$ cat src/rtl/joy_port_scanner.sv
// Time-multiplexed scanner for up to 2**SEL_W joysticks behind one splitter, with per-port debounce.
// Optional autofire is built when the macro JOY_AUTOFIRE_EN is defined.
module joy_port_scanner #(
  parameter int SEL_W         = 1,
  parameter int NUM_BUTTONS   = 5,
  parameter int DIV_BITS      = 7,
  parameter int SETTLE_TICKS  = 2,
  parameter int DEBOUNCE      = 3,
  parameter bit SPLIT_DEFAULT = 1'b0
) (
  input  logic                                 clk,
  input  logic                                 reset_n,
  input  logic [NUM_BUTTONS-1:0]               joy_in,
  input  logic                                 split_toggle,
`ifdef JOY_AUTOFIRE_EN
  input  logic [(2**SEL_W)-1:0]                autofire_en,
`endif
  output logic [SEL_W-1:0]                     joy_sel,
  output logic [(2**SEL_W)*NUM_BUTTONS-1:0]    joy_out,
  output logic                                 joy_valid,
  output logic                                 split_active
);

  localparam int NUM_PORTS = 2**SEL_W;
  localparam int CNT_W     = $clog2(DEBOUNCE+1);
  localparam int SET_W     = $clog2(SETTLE_TICKS+1);
  localparam logic [NUM_BUTTONS-1:0] ONES = '1;

  typedef enum logic [1:0] {
    S_SELECT = 2'd0,
    S_SAMPLE = 2'd1,
    S_NEXT   = 2'd2
  } state_t;

  logic [NUM_BUTTONS-1:0] r_sync1, r_sync2;
  logic [DIV_BITS-1:0]    r_div;
  logic                   r_tog_prev, r_split;
  state_t                 r_state;
  logic [SET_W-1:0]       r_settle;
  logic [SEL_W-1:0]       r_port;
  logic                   r_valid;

  logic                   w_tick, w_sample_stb, w_next_stb, w_scan_done;
  logic [SEL_W-1:0]       w_port_next;

  assign w_tick       = &r_div;
  assign w_sample_stb = w_tick && (r_state == S_SAMPLE);
  assign w_next_stb   = w_tick && (r_state == S_NEXT);
  // With split off every pass is a complete scan of the single active port.
  assign w_scan_done  = !r_split || (r_port == {SEL_W{1'b1}});
  assign w_port_next  = r_split ? SEL_W'(r_port + 1'b1) : '0;

  always_ff @(posedge clk or negedge reset_n) begin
    if (!reset_n) begin
      r_sync1 <= ONES;
      r_sync2 <= ONES;
      r_div   <= '0;
    end else begin
      r_sync1 <= joy_in;
      r_sync2 <= r_sync1;
      r_div   <= r_div + 1'b1;
    end
  end

  always_ff @(posedge clk or negedge reset_n) begin
    if (!reset_n) begin
      r_tog_prev <= 1'b0;
      r_split    <= SPLIT_DEFAULT;
    end else begin
      r_tog_prev <= split_toggle;
      if (split_toggle && !r_tog_prev)
        r_split <= ~r_split;
    end
  end

  always_ff @(posedge clk or negedge reset_n) begin
    if (!reset_n) begin
      r_state  <= S_SELECT;
      r_settle <= '0;
      r_port   <= '0;
      r_valid  <= 1'b0;
    end else begin
      r_valid <= 1'b0;
      if (w_tick) begin
        case (r_state)
          S_SELECT: begin
            if (r_settle == SET_W'(SETTLE_TICKS-1)) begin
              r_settle <= '0;
              r_state  <= S_SAMPLE;
            end else begin
              r_settle <= r_settle + 1'b1;
            end
          end
          S_SAMPLE: r_state <= S_NEXT;
          S_NEXT: begin
            r_state <= S_SELECT;
            r_port  <= w_port_next;
            r_valid <= w_scan_done;
          end
          default: r_state <= S_SELECT;
        endcase
      end
    end
  end

`ifdef JOY_AUTOFIRE_EN
  logic [5:0] r_scan;

  always_ff @(posedge clk or negedge reset_n) begin
    if (!reset_n)
      r_scan <= '0;
    else if (w_next_stb && w_scan_done)
      r_scan <= r_scan + 1'b1;
  end
`endif

  genvar gi;
  generate
    for (gi = 0; gi < NUM_PORTS; gi++) begin : g_port
      logic [NUM_BUTTONS-1:0] r_cand, r_out, w_masked;
      logic [CNT_W-1:0]       r_cnt;
      logic                   w_mine, w_released;

      assign w_mine     = (r_port == SEL_W'(gi));
      assign w_released = (gi != 0) && !r_split;

      always_ff @(posedge clk or negedge reset_n) begin
        if (!reset_n) begin
          r_cand <= ONES;
          r_cnt  <= '0;
          r_out  <= ONES;
        end else begin
          if (w_sample_stb && w_mine) begin
            if (r_sync2 == r_cand) begin
              if (r_cnt != CNT_W'(DEBOUNCE))
                r_cnt <= r_cnt + 1'b1;
            end else begin
              r_cand <= r_sync2;
              r_cnt  <= CNT_W'(1);
            end
          end
          if (w_next_stb && w_mine && (r_cnt == CNT_W'(DEBOUNCE)))
            r_out <= r_cand;
          // Unused ports restart from idle so a later split-on never shows stale presses.
          if (w_released) begin
            r_cand <= ONES;
            r_cnt  <= '0;
            r_out  <= ONES;
          end
        end
      end

      assign w_masked = w_released ? ONES : r_out;

`ifdef JOY_AUTOFIRE_EN
      assign joy_out[gi*NUM_BUTTONS] =
        (autofire_en[gi] && !w_masked[0]) ? r_scan[5] : w_masked[0];
`else
      assign joy_out[gi*NUM_BUTTONS] = w_masked[0];
`endif
      assign joy_out[gi*NUM_BUTTONS+1 +: NUM_BUTTONS-1] = w_masked[NUM_BUTTONS-1:1];
    end
  endgenerate

  assign joy_sel      = r_port;
  assign joy_valid    = r_valid;
  assign split_active = r_split;

endmodule

$ cat config.mk
export PLATFORM = asap7
export DESIGN_NAME = joy_port_scanner
export DESIGN_NICKNAME = d
export VERILOG_FILES = /design/src/rtl/joy_port_scanner.sv
export SDC_FILE = /design/constraint.sdc
export NUM_CORES = 1
export LEC_CHECK = 0
export BUFFER_PORTS_ARGS = -buffer_cell BUFx4_ASAP7_75t_R
export CAP_MARGIN = 0
export CORE_UTILIZATION = 45
export CORNER = BC
export CTS_BUF_LIST = BUFx8_ASAP7_75t_R
export DETAILED_ROUTE_END_ITERATION = 6
export PLACE_DENSITY = 0.63
export SYNTH_ARGS = -nofsm -noshare
export SYNTH_HDL_FRONTEND = slang
export SYNTH_SLANG_ARGS = --single-unit
$ cat constraint.sdc
# times in ps, capacitances in fF
create_clock -name clk -period 300 [get_ports clk]
set_clock_uncertainty 10 [all_clocks]
set_input_delay 15 -clock clk [delete_from_list [all_inputs] [get_ports clk]]
set_output_delay 15 -clock clk [all_outputs]
set_load 2 [all_outputs]
# Word-level counts from Yosys, hierarchy flattened
# Cells that the tools add are included.
[word_totals]
out_inout_bits = 13
wordCells = 77
regBits = 49
[classes]
n_reduce_logical = 21
n_eq_ne = 15
mux = 18
add_sub_neg = 5
n_bitwise = 3
[op_table]
columns = ["operator", "count"]
rows = [
  ["5-bit 2-to-1 mux", 6],
  ["8-bit AND reduction", 3],
  ["2-bit 2-to-1 mux", 8],
  ["5-bit equality test", 2],
  ["1-bit logical AND", 9],
  ["2-bit != test (second input constant)", 4],
  ["2-bit AND reduction", 4],
  ["7-bit by 1-bit adder with 7-bit output (second input constant)", 1],
  ["7-bit AND reduction", 1],
  ["2-bit by 1-bit adder with 2-bit output (second input constant)", 3],
  ["2-bit equality test (second input constant)", 3],
  ["2-bit by 1-bit != test with 1-bit output (second input constant)", 3],
  ["2-bit by 1-bit equality test with 1-bit output (second input constant)", 2],
  ["2-bit one-hot mux with 2 select lines", 1],
  ["1-bit 2-to-1 mux", 3],
  ["3-bit by 2-bit != test with 1-bit output (second input constant)", 1],
  ["1-bit NOT", 3],
  ["1-bit logical NOT", 2],
  ["2-bit logical NOT", 1],
  ["1-bit adder (second input constant)", 1],
  ["1-bit logical OR", 1],
]

# Depth between registers and ports, before layout
# Gate-level depths: netlist of the first run.
[logic_depth]
word_depth = 6
ltp_mapped = 6
mapped_depth_nobuf = 4

# Worst setup path after synthesis of the first run
# No wires, ideal clock.
[synth_path]
path_type = "register to register"
startpoint = "register r_div[0]"
endpoint = "register g_port[1].r_cand[0]"
synth_period_minus_slack_ps = 218.2
setup_time_ps = 15.1
stages_incl_launch_ff = 7
setup_slack_ps = 81.8
required_ps = 274.9
t_arrival_ps = 193.1
path_cell_list = "DFFASRHQNx1 > OR5x1 > BUFx3 > OR5x2 > BUFx6f > AO32x1 > NOR2x1"
[synth_between]
elab_chain_len = 5
[synth_lines]
columns = ["item", "line_no", "rtl"]
rows = [
  ["start: declaration", "36", "logic [DIV_BITS-1:0] r_div;"],
  ["start signal: assignment", "61", "r_div <= r_div + 1'b1;"],
  ["7-bit AND reduction", "46", "assign w_tick = &r_div;"],
  ["1-bit logical AND", "47", "assign w_sample_stb = w_tick && (r_state == S_SAMPLE);"],
  ["1-bit logical AND", "133", "if (w_sample_stb && w_mine) begin"],
  ["2-bit by 1-bit != test with 1-bit output (no source line)", "n/a", ""],
  ["2-bit AND reduction (no source line)", "n/a", ""],
  ["end signal: assignment", "138", "r_cand <= r_sync2;"],
  ["end: declaration", "120", "logic [NUM_BUTTONS-1:0] r_cand, r_out, w_masked;"],
]
# No other way between the ends.
# A chain may end at the register's enable or synchronous reset.

# Final worst setup path of the first run
# Same ends and word-level chain as after synthesis.

==> metrics.md, run 1 <==
| Metric | Value |
|---|---|
| Status | `finished clean` |
| Vias per cell | `approximately 6` |
| Slowest cell on crit path | `OR5x2` |
| GR Overflow Total | `0` |
| Min-Delay Path Class | `primary input to register` |
| Maximum number of pins on one net before global-route repair | `47` |
| Arr. time, crit path | `~250 ps` |
| P&R area growth vs syn | `24.93%` |
| # resized after CTS | `0` |
| Final GP Congestion | `0.5496` |
| Worst reg2reg setup slack | `~66 ps` |
| Max-cap check violation count | `0` |
| WL per Instance | `between 1 and 1.5 um` |
| DIE WIDTH | `10.58 um` |
| Fmax | `approximately 4300 MHz` |
| Crit path kind | `register to register` |
| Power per cell area | `between 10,000 and 15,000 mW/mm^2` |
| Final setup fails | `0` |
| Crit-path cells | `OR5x1, OR5x2, AO32x1, NOR2x1` |
| Net switching power | `approximately 130 uW` |
| CTS Buffer Depth | `2` |
| # rows | `31` |
| Fin nets | `between 300 and 400` |
| Critical Path RT | `around 310 ps` |
| Synth warnings | `1` |
| Cells after Synth | `about 200` |
| Worst-Margin Slew | `between 100 and 150 ps` |
| DRC Markers | `0` |
| Fillcell total | `~380` |
| Sw Ratio | `between 30% and 40%` |
| Post-synthesis register bit count | `49` |
| Clock sinks | `49` |
| RSZ-0062 raised after global routing | `no` |
| Worst Setup SP | `r_div[0]` |
| Starting Density | `between 40 and 50%` |
| IO Pins | `21` |
| Post-synth top area share | `56.12%` |
| CTS H-tree depth | `2` |
| HPWL after detailed placement | `between 300 and 400 um` |
| Vias | `roughly 2.1k` |
| Reg2reg end | `g_port[1].r_cand[0]` |
| Final min period | `approximately 230 ps` |
| Fin crit share | `78.10%` |
| Area leader, netlist | `DFFASRHQNx1` |
| Sequential power share | `a little over two fifths` |
| CTS tree | `built` |
| Peak supply drop | `around 0.0038 V` |
| Clock share of power | `roughly two fifths` |
| Clock insertion delay at the later pin of the skew report | `around 38 ps` |
| Routed wire length | `about 530 um` |
| Vias in the first global route | `just under 2k` |
| Final Hold Violating Endpoints | `0` |
| Fraction of layout cells with a size suffix above 1 | `around 33%` |
| Syn_area_per_cell | `roughly 0.16 um^2` |
| Setup_tns | `0 ps` |
| Pins Over Slew Limit | `0` |
| N_diodes | `0` |
| Top cells by area, synth | `DFFASRHQNx1 (56%), XNOR2x2 (5.8%), OA21x2 (4.6%), INVx1 (4.0%), NAND2x1 (3.4%)` |
| GRT Util Overall | `approximately 6.2%` |
| Post-DP Area | `about 39 um^2` |
| Yosys cell types | `30` |
| CTS root buf | `BUFx8` |
| Logic pwr share | `roughly 17%` |
| Dpl ws | `69.55 ps` |
| Worst R2R Start | `r_div[0]` |
| Worst Setup Start Kind | `register` |
| Die H | `10.58 um` |
| Cts bufs inserted | `5` |
| First-pass GRT wire length | `approximately 880 um` |
| Clock slew at reported path FFs | `around 15 ps` |
| Worst Setup EP | `g_port[1].r_cand[0]` |
| Port Buf Inserts | `20` |
| Mapped cell area | `~33 um^2` |
| Post-route setup slack | `between 60 and 70 ps` |
| Worst Setup End Kind | `register` |
| WHS Path Cells | `4` |
| Leakage | `approximately 0.021 uW` |
| CP max stage delay | `approximately 60 ps` |
| Total core area | `around 70 um^2` |
| Post-route ant nets | `0` |
| Design area | `41.35 um^2` |
| Register area share after synthesis | `about 56%` |
| WHS | `roughly 6.5 ps` |
| Int Power | `around 280 uW` |
| Rel. slew slack | `between 60% and 70%` |
| CP Max Fanout | `13` |
| Drt pass-1 iters | `4` |
| DR iter-0 viols | `80` |
| Die area | `approximately 110 um^2` |
| Hold path startpoint | `joy_in[0]` |
| Cells on worst reg2reg path | `4` |
| Post-CTS repair timing setup buffer count | `0` |
## worst max-delay path: cells and delay by family (launching register included)
family | cells | cell delay [ps]
and+or+nand+nor | 3 | 119
DFF | 1 | 55
AOI/OAI and AO/OA | 1 | 32
## power by group through the flow
stage	Combinational [uW]	Sequential (uW)	Clock [uW]
floorplan	44.8	185	0
global placement	62.8	185	0
detailed placement	63.5	185	0
CTS	69.3	181	171
global route	73.2	181	177
finish	69.6	180	169
## cell usage in the layout (no fill, tap or decap), types with 4 or more instances in the layout
cell type / n
TIEHIx1: 49
NOR2x1: 9
INVx1: 30
NAND2x1: 13
AO21x1: 7
BUFx4: 20
XOR2x2: 4
AND2x2: 5
DFFASRHQNx1: 49
BUFx8: 5
OA21x2: 15
AND3x1: 8
OR4x1: 5
AOI21x1: 8
BUFx2: 21
XNOR2x2: 12
## per-layer routing
metal | routed length [um] | vias to the layer above | GRT usage, %
M6 | 0 | 0 | 0
M7 | 0 | - | 0
M3 | 275 | 90 | 12.64
M1 | - | 798 | -
M5 | 10 | 0 | 1.710
M2 | 201 | 1186 | 13.64
M4 | 38 | 11 | 1.935
## cell usage after synthesis
master	instances
AND2x2	5
OA211x2	1
AOI21x1	8
OR2x2	2
OR4x1	5
DFFASRHQNx1	49
AO32x1	3
AND4x1	3
OA21x2	15
AND3x1	8
OR5x2	1
BUFx6f	1
OR5x1	3
OR3x4	1
AOI22x1	3
AND5x1	1
OAI21x1	2
BUFx2	4
OR2x4	3
AO21x1	7
OR3x1	3
NOR2x1	9
XNOR2x2	12
OR4x2	1
INVx1	30
BUFx3	1
AOI211x1	2
TIEHIx1	1
XOR2x2	4
NAND2x1	13
## cell type report
class	count	area, um^2	area share (%)
tie	49	2.143	5.183
clock inverter	3	0.2479	0.5994
clock buffer	5	0.8748	2.116
inverter	30	1.312	3.173
sequential	49	18.57	44.92
timing repair buffer	43	3.747	9.062
tap	62	1.808	4.372
multi-input combinational	115	12.64	30.57
## flip-flops by register name (all words and copies together), names as in the netlist, 2 cells and up
name and count:
g_port.r_cand 10, g_port.r_out 10, r_div 7, r_sync1 5
r_sync2 5, g_port.r_cnt 4, r_settle 2, r_state 2
## stage by stage
stage	total power, uW	std cells	utilization, %
global route	430.3	356	57.90
CTS	420.8	356	57.90
global placement	247.5	327	54.19
floorplan	230.1	249	-
finish	419.0	356	57.90
detailed placement	248.3	327	54.19
## worst min path at each step
stage,endpoint,slack (ps)
finish,r_sync1[0],7
global placement,r_sync1[3],11
global route,r_sync1[1],6
detailed placement,r_sync1[3],11
floorplan,g_port[0].r_cand[0],-21
CTS,r_sync1[3],6
## kinds of logic (layout without fill, tap and decap cells)
family                    Yosys count  in the layout  share of synthesized area [%]
and+or+nand+nor                    58             58                          16.65
DFF                                49             49                          56.12
AOI/OAI and AO/OA                  41             41                          13.79
buffers and inverters              36             81                          5.551
xor gates and xnor gates           16             16                          7.753
other                               1             49                         0.1322
## timing repair
item | in CTS | in global routing
endpoints found under the setup margin | 0 | 0
hold endpoints to repair | 26 | 0
hold buffers | 21 | 0
No activity file was read; power rests on OpenSTA's default activity.
==> run 2: changes to the inputs <==
==> constraint.sdc (replaced) <==
# times in ps, capacitances in fF
create_clock -name clk -period 240 [get_ports clk]
set_clock_uncertainty 10 [all_clocks]
set_input_delay 12 -clock clk [delete_from_list [all_inputs] [get_ports clk]]
set_output_delay 12 -clock clk [all_outputs]
set_load 2 [all_outputs]
==> metrics.md, run 2 (synthesized netlist as in run 1, its figures left out) <==
| Metric | Value |
|---|---|
| Peak supply drop | `between 0.003 and 0.004 V` |
| Cells on worst reg2reg path | `4` |
| Total core area | `roughly 70 um^2` |
| Die H | `roughly 11 um` |
| Worst Setup Start Kind | `register` |
| Fin nets | `slightly above 300` |
| Post-route ant nets | `0` |
| HPWL after detailed placement | `384.5 um` |
| RSZ-0062 raised after global routing | `no` |
| DRC Markers | `0` |
| Clock sinks | `between 40 and 50` |
| Worst Setup End Kind | `register` |
| Worst R2R Start | `r_div[2]` |
| Post-CTS repair timing setup buffer count | `0` |
| Power per cell area | `around 12,000 mW/mm^2` |
| Crit path kind | `register to register` |
| Status | `finished clean` |
| Routed wire length | `approximately 560 um` |
| Starting Density | `a little under half` |
| Cts bufs inserted | `5` |
| Vias in the first global route | `~1.9k` |
| Final GP Congestion | `~0.55` |
| Fmax | `roughly 4500 MHz` |
| CTS tree | `built` |
| Reg2reg end | `g_port[1].r_cnt[1]` |
| Worst reg2reg setup slack | `19 ps` |
| Util after Layout | `roughly three fifths` |
| CTS root buf | `BUFx8` |
| Min-Delay Path Class | `primary input to register` |
| Hold endpoint | `r_sync1[1]` |
| GRT Util Overall | `6.514%` |
| Worst-Margin Slew | `between 80 and 90 ps` |
| # rows | `31` |
| Hold path startpoint | `joy_in[1]` |
| First-pass GRT wire length | `between 900 and 1000 um` |
| P&R area growth vs syn | `25.64%` |
| Setup_tns | `0 ps` |
| Rel. slew slack | `between 70% and 80%` |
| Most frequent cells in the layout | `DFFASRHQNx1 (49), TIEHIx1 (49), INVx1 (30)` |
| Fin cells | `359` |
| Arr. time, crit path | `~230 ps` |
| Clock insertion delay at the later pin of the skew report | `37 ps` |
| Top Registers | `g_port.r_cand x10, g_port.r_out x10, r_div x7` |
| Die area | `roughly 110 um^2` |
| Leakage | `approximately 0.021 uW` |
| Fin crit share | `between 90% and 100%` |
| Clock slew at reported path FFs | `approximately 13 ps` |
| Pins Over Slew Limit | `0` |
| GR Overflow Total | `0` |
| Fraction of layout cells with a size suffix above 1 | `33.33%` |
| CTS Buffer Depth | `2` |
| DR iter-0 viols | `34` |
| WL per Instance | `approximately 1.6 um` |
| Port Buf Inserts | `20` |
| IO Pins | `21` |
| CP Max Fanout | `13` |
| Final setup fails | `0` |
| CTS H-tree depth | `2` |
| Final Hold Violating Endpoints | `0` |
| DIE WIDTH | `approximately 11 um` |
| Critical Path RT | `~250 ps` |
| N_diodes | `0` |
| Max-cap check violation count | `0` |
| WHS Path Cells | `4` |
| Vias | `2,063` |
| Post-DP Area | `approximately 40 um^2` |
| Placed cell count | `331` |
| Final min period | `between 200 and 250 ps` |
| Design area | `just over 40 um^2` |
| Vias per cell | `between 5 and 6` |
| Maximum number of pins on one net before global-route repair | `34` |
| Drt pass-1 iters | `4` |
==> run 2: changes by cell type in the layout (fill, tap and decap cells not counted) <==
cell / before / now
BUFx3: 2 / 6
INVx5: 1 / 0
INVx4: 1 / 0
INVx3: 0 / 1
==> run 2: cell type report <==
class | instances | area, um^2
clock buffers | 5 | 0.8748
flip-flops and latches | 49 | 18.57
repair buffers | 47 | 4.097
well taps | 62 | 1.808
clock inverters | 2 | 0.1312
tie cells | 49 | 2.143
multi-input cells | 115 | 12.64
inverters | 30 | 1.312
fillers | 378 | 29.83
==> run 2: how the worst max path moves through the flow <==
| stage | startpoint | to | slack (ps) |
|---|---|---|---|
| 3_5_place_dp | r_div[2] | g_port[1].r_cand[3] | 23 |
| 2_1_floorplan | r_div[0] | g_port[1].r_cand[0] | 22 |
| 6_report | r_div[2] | g_port[1].r_cnt[1] | 19 |
| 5_1_grt | r_div[2] | g_port[1].r_cand[3] | 17 |
| 4_1_cts | r_div[2] | g_port[1].r_cand[3] | 21 |
| 3_3_place_gp | r_div[2] | g_port[1].r_cand[3] | 27 |
==> run 2: metal layers <==
layer / wire length (um) / vias to the layer above / track usage (%)
M6: 0 / 0 / 0
M3: 286 / 79 / 13.57
M7: 0 / - / 0
M4: 38 / 10 / 2.483
M2: 223 / 1169 / 14.03
M5: 11 / 0 / 1.596
M1: - / 805 / -
==> run 2: timing repair <==
action | 4_1_cts | 5_1_grt
hold endpoints to repair | 33 | 0
resized for setup | 0 | 0
setup endpoints to repair | 0 | 0
hold buffers | 21 | 0
==> run 2: through the flow <==
stage / worst slack [ps] / hold slack, ps / total power [uW]
floorplan: 21.75 / -23.79 / 287.7
global placement: 26.59 / 8.237 / 309.8
CTS: 20.64 / 3.627 / 513.7
global route: 16.53 / 4.219 / 524.8
finish: 19.07 / 4.600 / 510.4
detailed placement: 22.78 / 8.274 / 310.6
==> run 2: power breakdown <==
| group | internal [uW] | switching (uW) | total, uW |
|---|---|---|---|
| clock | 98.3 | 98.4 | 197 |
| combinational | 32.2 | 55.6 | 87.8 |
| sequential | 221 | 4.97 | 226 |
==> run 2: critical path, cell delays in order (launching register included) <==
cell,delay (ps)
DFFASRHQNx1,49
OR5x1,45
OR5x2,60
NOR2x1,18
OA211x2,22
==> run 3: changes to the inputs <==
--- a/config.mk
+++ b/config.mk
@@ -12,6 +12,7 @@
 export CTS_BUF_LIST = BUFx8_ASAP7_75t_R
 export DETAILED_ROUTE_END_ITERATION = 6
 export PLACE_DENSITY = 0.63
+export RECOVER_POWER = 100
 export SYNTH_ARGS = -nofsm -noshare
 export SYNTH_HDL_FRONTEND = slang
 export SYNTH_SLANG_ARGS = --single-unit
==> metrics.md, run 3 (synthesized netlist as in run 1, its figures left out) <==
| Metric | Value |
|---|---|
| Worst Setup Start Kind | `register` |
| Worst Setup EP | `g_port[1].r_out[4]` |
| First-pass GRT wire length | `between 900 and 1000 um` |
| WL per Instance | `1.552 um` |
| Worst-Margin Slew | `138.1 ps` |
| # resized after CTS | `0` |
| Worst reg2reg setup slack | `17 ps` |
| Final Hold Violating Endpoints | `0` |
| Peak supply drop | `~0.004 V` |
| Reg2reg end | `g_port[1].r_out[4]` |
| CTS tree | `built` |
| WP depth | `4` |
| Leakage | `approximately 0.021 uW` |
| Crit path buffers/inverters | `0` |
| Crit-path cells | `OR5x1, OR4x1, NOR2x1, OA21x2` |
| Drt pass-1 iters | `4` |
| Setup_tns | `0 ps` |
| Top Registers | `g_port.r_cand x10, g_port.r_out x10, r_div x7` |
| Total core area | `approximately 71 um^2` |
| Die H | `10.58 um` |
| Clock sinks | `49` |
| Final GP Congestion | `around 0.55` |
| Starting Density | `46.35%` |
| Final min period | `223.4 ps` |
| CTS root buf | `BUFx8` |
| Power per cell area | `between 10,000 and 15,000 mW/mm^2` |
| Clock insertion delay at the later pin of the skew report | `about 37 ps` |
| GRT Util Overall | `6.514%` |
| Crit path kind | `register to register` |
| Arr. time, crit path | `237 ps` |
| Delay-heaviest family, CP | `simple AND/OR/NAND/NOR gates` |
| Final setup fails | `0` |
| Fraction of layout cells with a size suffix above 1 | `between 30% and 40%` |
| Rel. slew slack | `between 50% and 60%` |
| HPWL after detailed placement | `384.5 um` |
| Max-cap check violation count | `0` |
| Post-route setup slack | `around 17 ps` |
| GR Overflow Total | `0` |
| # rows | `31` |
| Vias per cell | `around 5.7` |
| Dpl ws | `approximately 23 ps` |
| Clock slew at reported path FFs | `approximately 13 ps` |
| Worst Setup SP | `r_div[2]` |
| Cells on worst reg2reg path | `4` |
| Critical Path RT | `~250 ps` |
| DIE WIDTH | `~11 um` |
| DRC Markers | `0` |
| P&R area growth vs syn | `25.33%` |
| IO Pins | `21` |
| Vias in the first global route | `around 2k` |
| Die area | `between 100 and 150 um^2` |
| DR iter-0 viols | `29` |
| Routed wire length | `around 560 um` |
| Slowest cell on crit path | `OR4x1` |
| Pins Over Slew Limit | `0` |
| Min-Delay Path Class | `primary input to register` |
| Fin nets | `305` |
| Fmax | `4476 MHz` |
| Status | `finished clean` |
| CP max stage delay | `around 57 ps` |
| CTS H-tree depth | `2` |
| Worst Setup End Kind | `register` |
| Worst R2R Start | `r_div[2]` |
| Post-route ant nets | `0` |
| CP Max Fanout | `13` |
| Cts bufs inserted | `5` |
| RSZ-0062 raised after global routing | `no` |
| Port Buf Inserts | `20` |
| N_diodes | `0` |
| Maximum number of pins on one net before global-route repair | `34` |
| Util after Layout | `58.08%` |
| Fin crit share | `between 90% and 100%` |
| Vias | `between 2k and 2.5k` |
| WHS | `around 5 ps` |
| CTS Buffer Depth | `2` |
| Most frequent cells in the layout | `DFFASRHQNx1 (49), TIEHIx1 (49), INVx1 (30)` |
run 3: changes by cell type in the layout (fill, tap and decap cells not counted):
cell | before | now
OR4x1 | 5 | 6
BUFx2 | 21 | 26
OR4x2 | 1 | 0
BUFx4 | 20 | 19
BUFx3 | 6 | 2
run 3: layer usage:
| metal | global-route usage (%) | vias to the layer above | wire length [um] |
|---|---|---|---|
| M7 | 0 | - | 0 |
| M6 | 0 | 0 | 0 |
| M5 | 1.596 | 0 | 11 |
| M4 | 2.483 | 10 | 38 |
| M3 | 13.57 | 85 | 287 |
| M2 | 14.03 | 1153 | 220 |
| M1 | - | 805 | - |
run 3: cell type report:
class / count / area, um^2
Timing Repair Buffer: 47 / 4.010
Sequential cell: 49 / 18.57
Multi-Input combinational cell: 115 / 12.63
Fill cell: 378 / 29.93
Tap cell: 62 / 1.808
Clock inverter: 2 / 0.1312
Tie cell: 49 / 2.143
Inverter: 30 / 1.312
Clock buffer: 5 / 0.8748
run 3: report_power, final:
part	leakage [uW]	internal (uW)	switching (uW)
clock	0.000843	98.3	98.5
sequential	0.00552	221	4.90
combinational	0.0148	30.6	55.2
total	0.0212	350	159
run 3: worst reg2reg max path: stages (launching register included):
cell and delay, ps:
DFFASRHQNx1 49, OR5x1 45, OR4x1 57, NOR2x1 28
OA21x2 21
run 3: timing repair:
item	CTS	global route
setup buffers	0	0
endpoints found under the hold margin	33	0
hold buffers	21	0
run 3: per-stage QoR:
stage / instances / cell area (um^2) / total power (uW)
global placement: 331 / 39.05 / 309.8
finish: 359 / 41.48 / 508.5
floorplan: 249 / 35.20 / 287.7
CTS: 359 / 41.58 / 513.7
global route: 359 / 41.48 / 523.2
detailed placement: 331 / 39.05 / 310.6
run 3: worst min-delay path by stage:
stage / end / cells past startpoint / slack [ps] / from
final: r_sync1[1] / 4 / 5 / joy_in[1]
after global routing: r_sync1[2] / 4 / 4 / joy_in[2]
after CTS: r_sync1[2] / 4 / 4 / joy_in[2]
after detailed placement: r_sync1[0] / 1 / 8 / joy_in[0]
after global placement: r_sync1[3] / 1 / 8 / joy_in[3]
after floorplan: g_port[0].r_cand[0] / 0 / -24 / reset_n
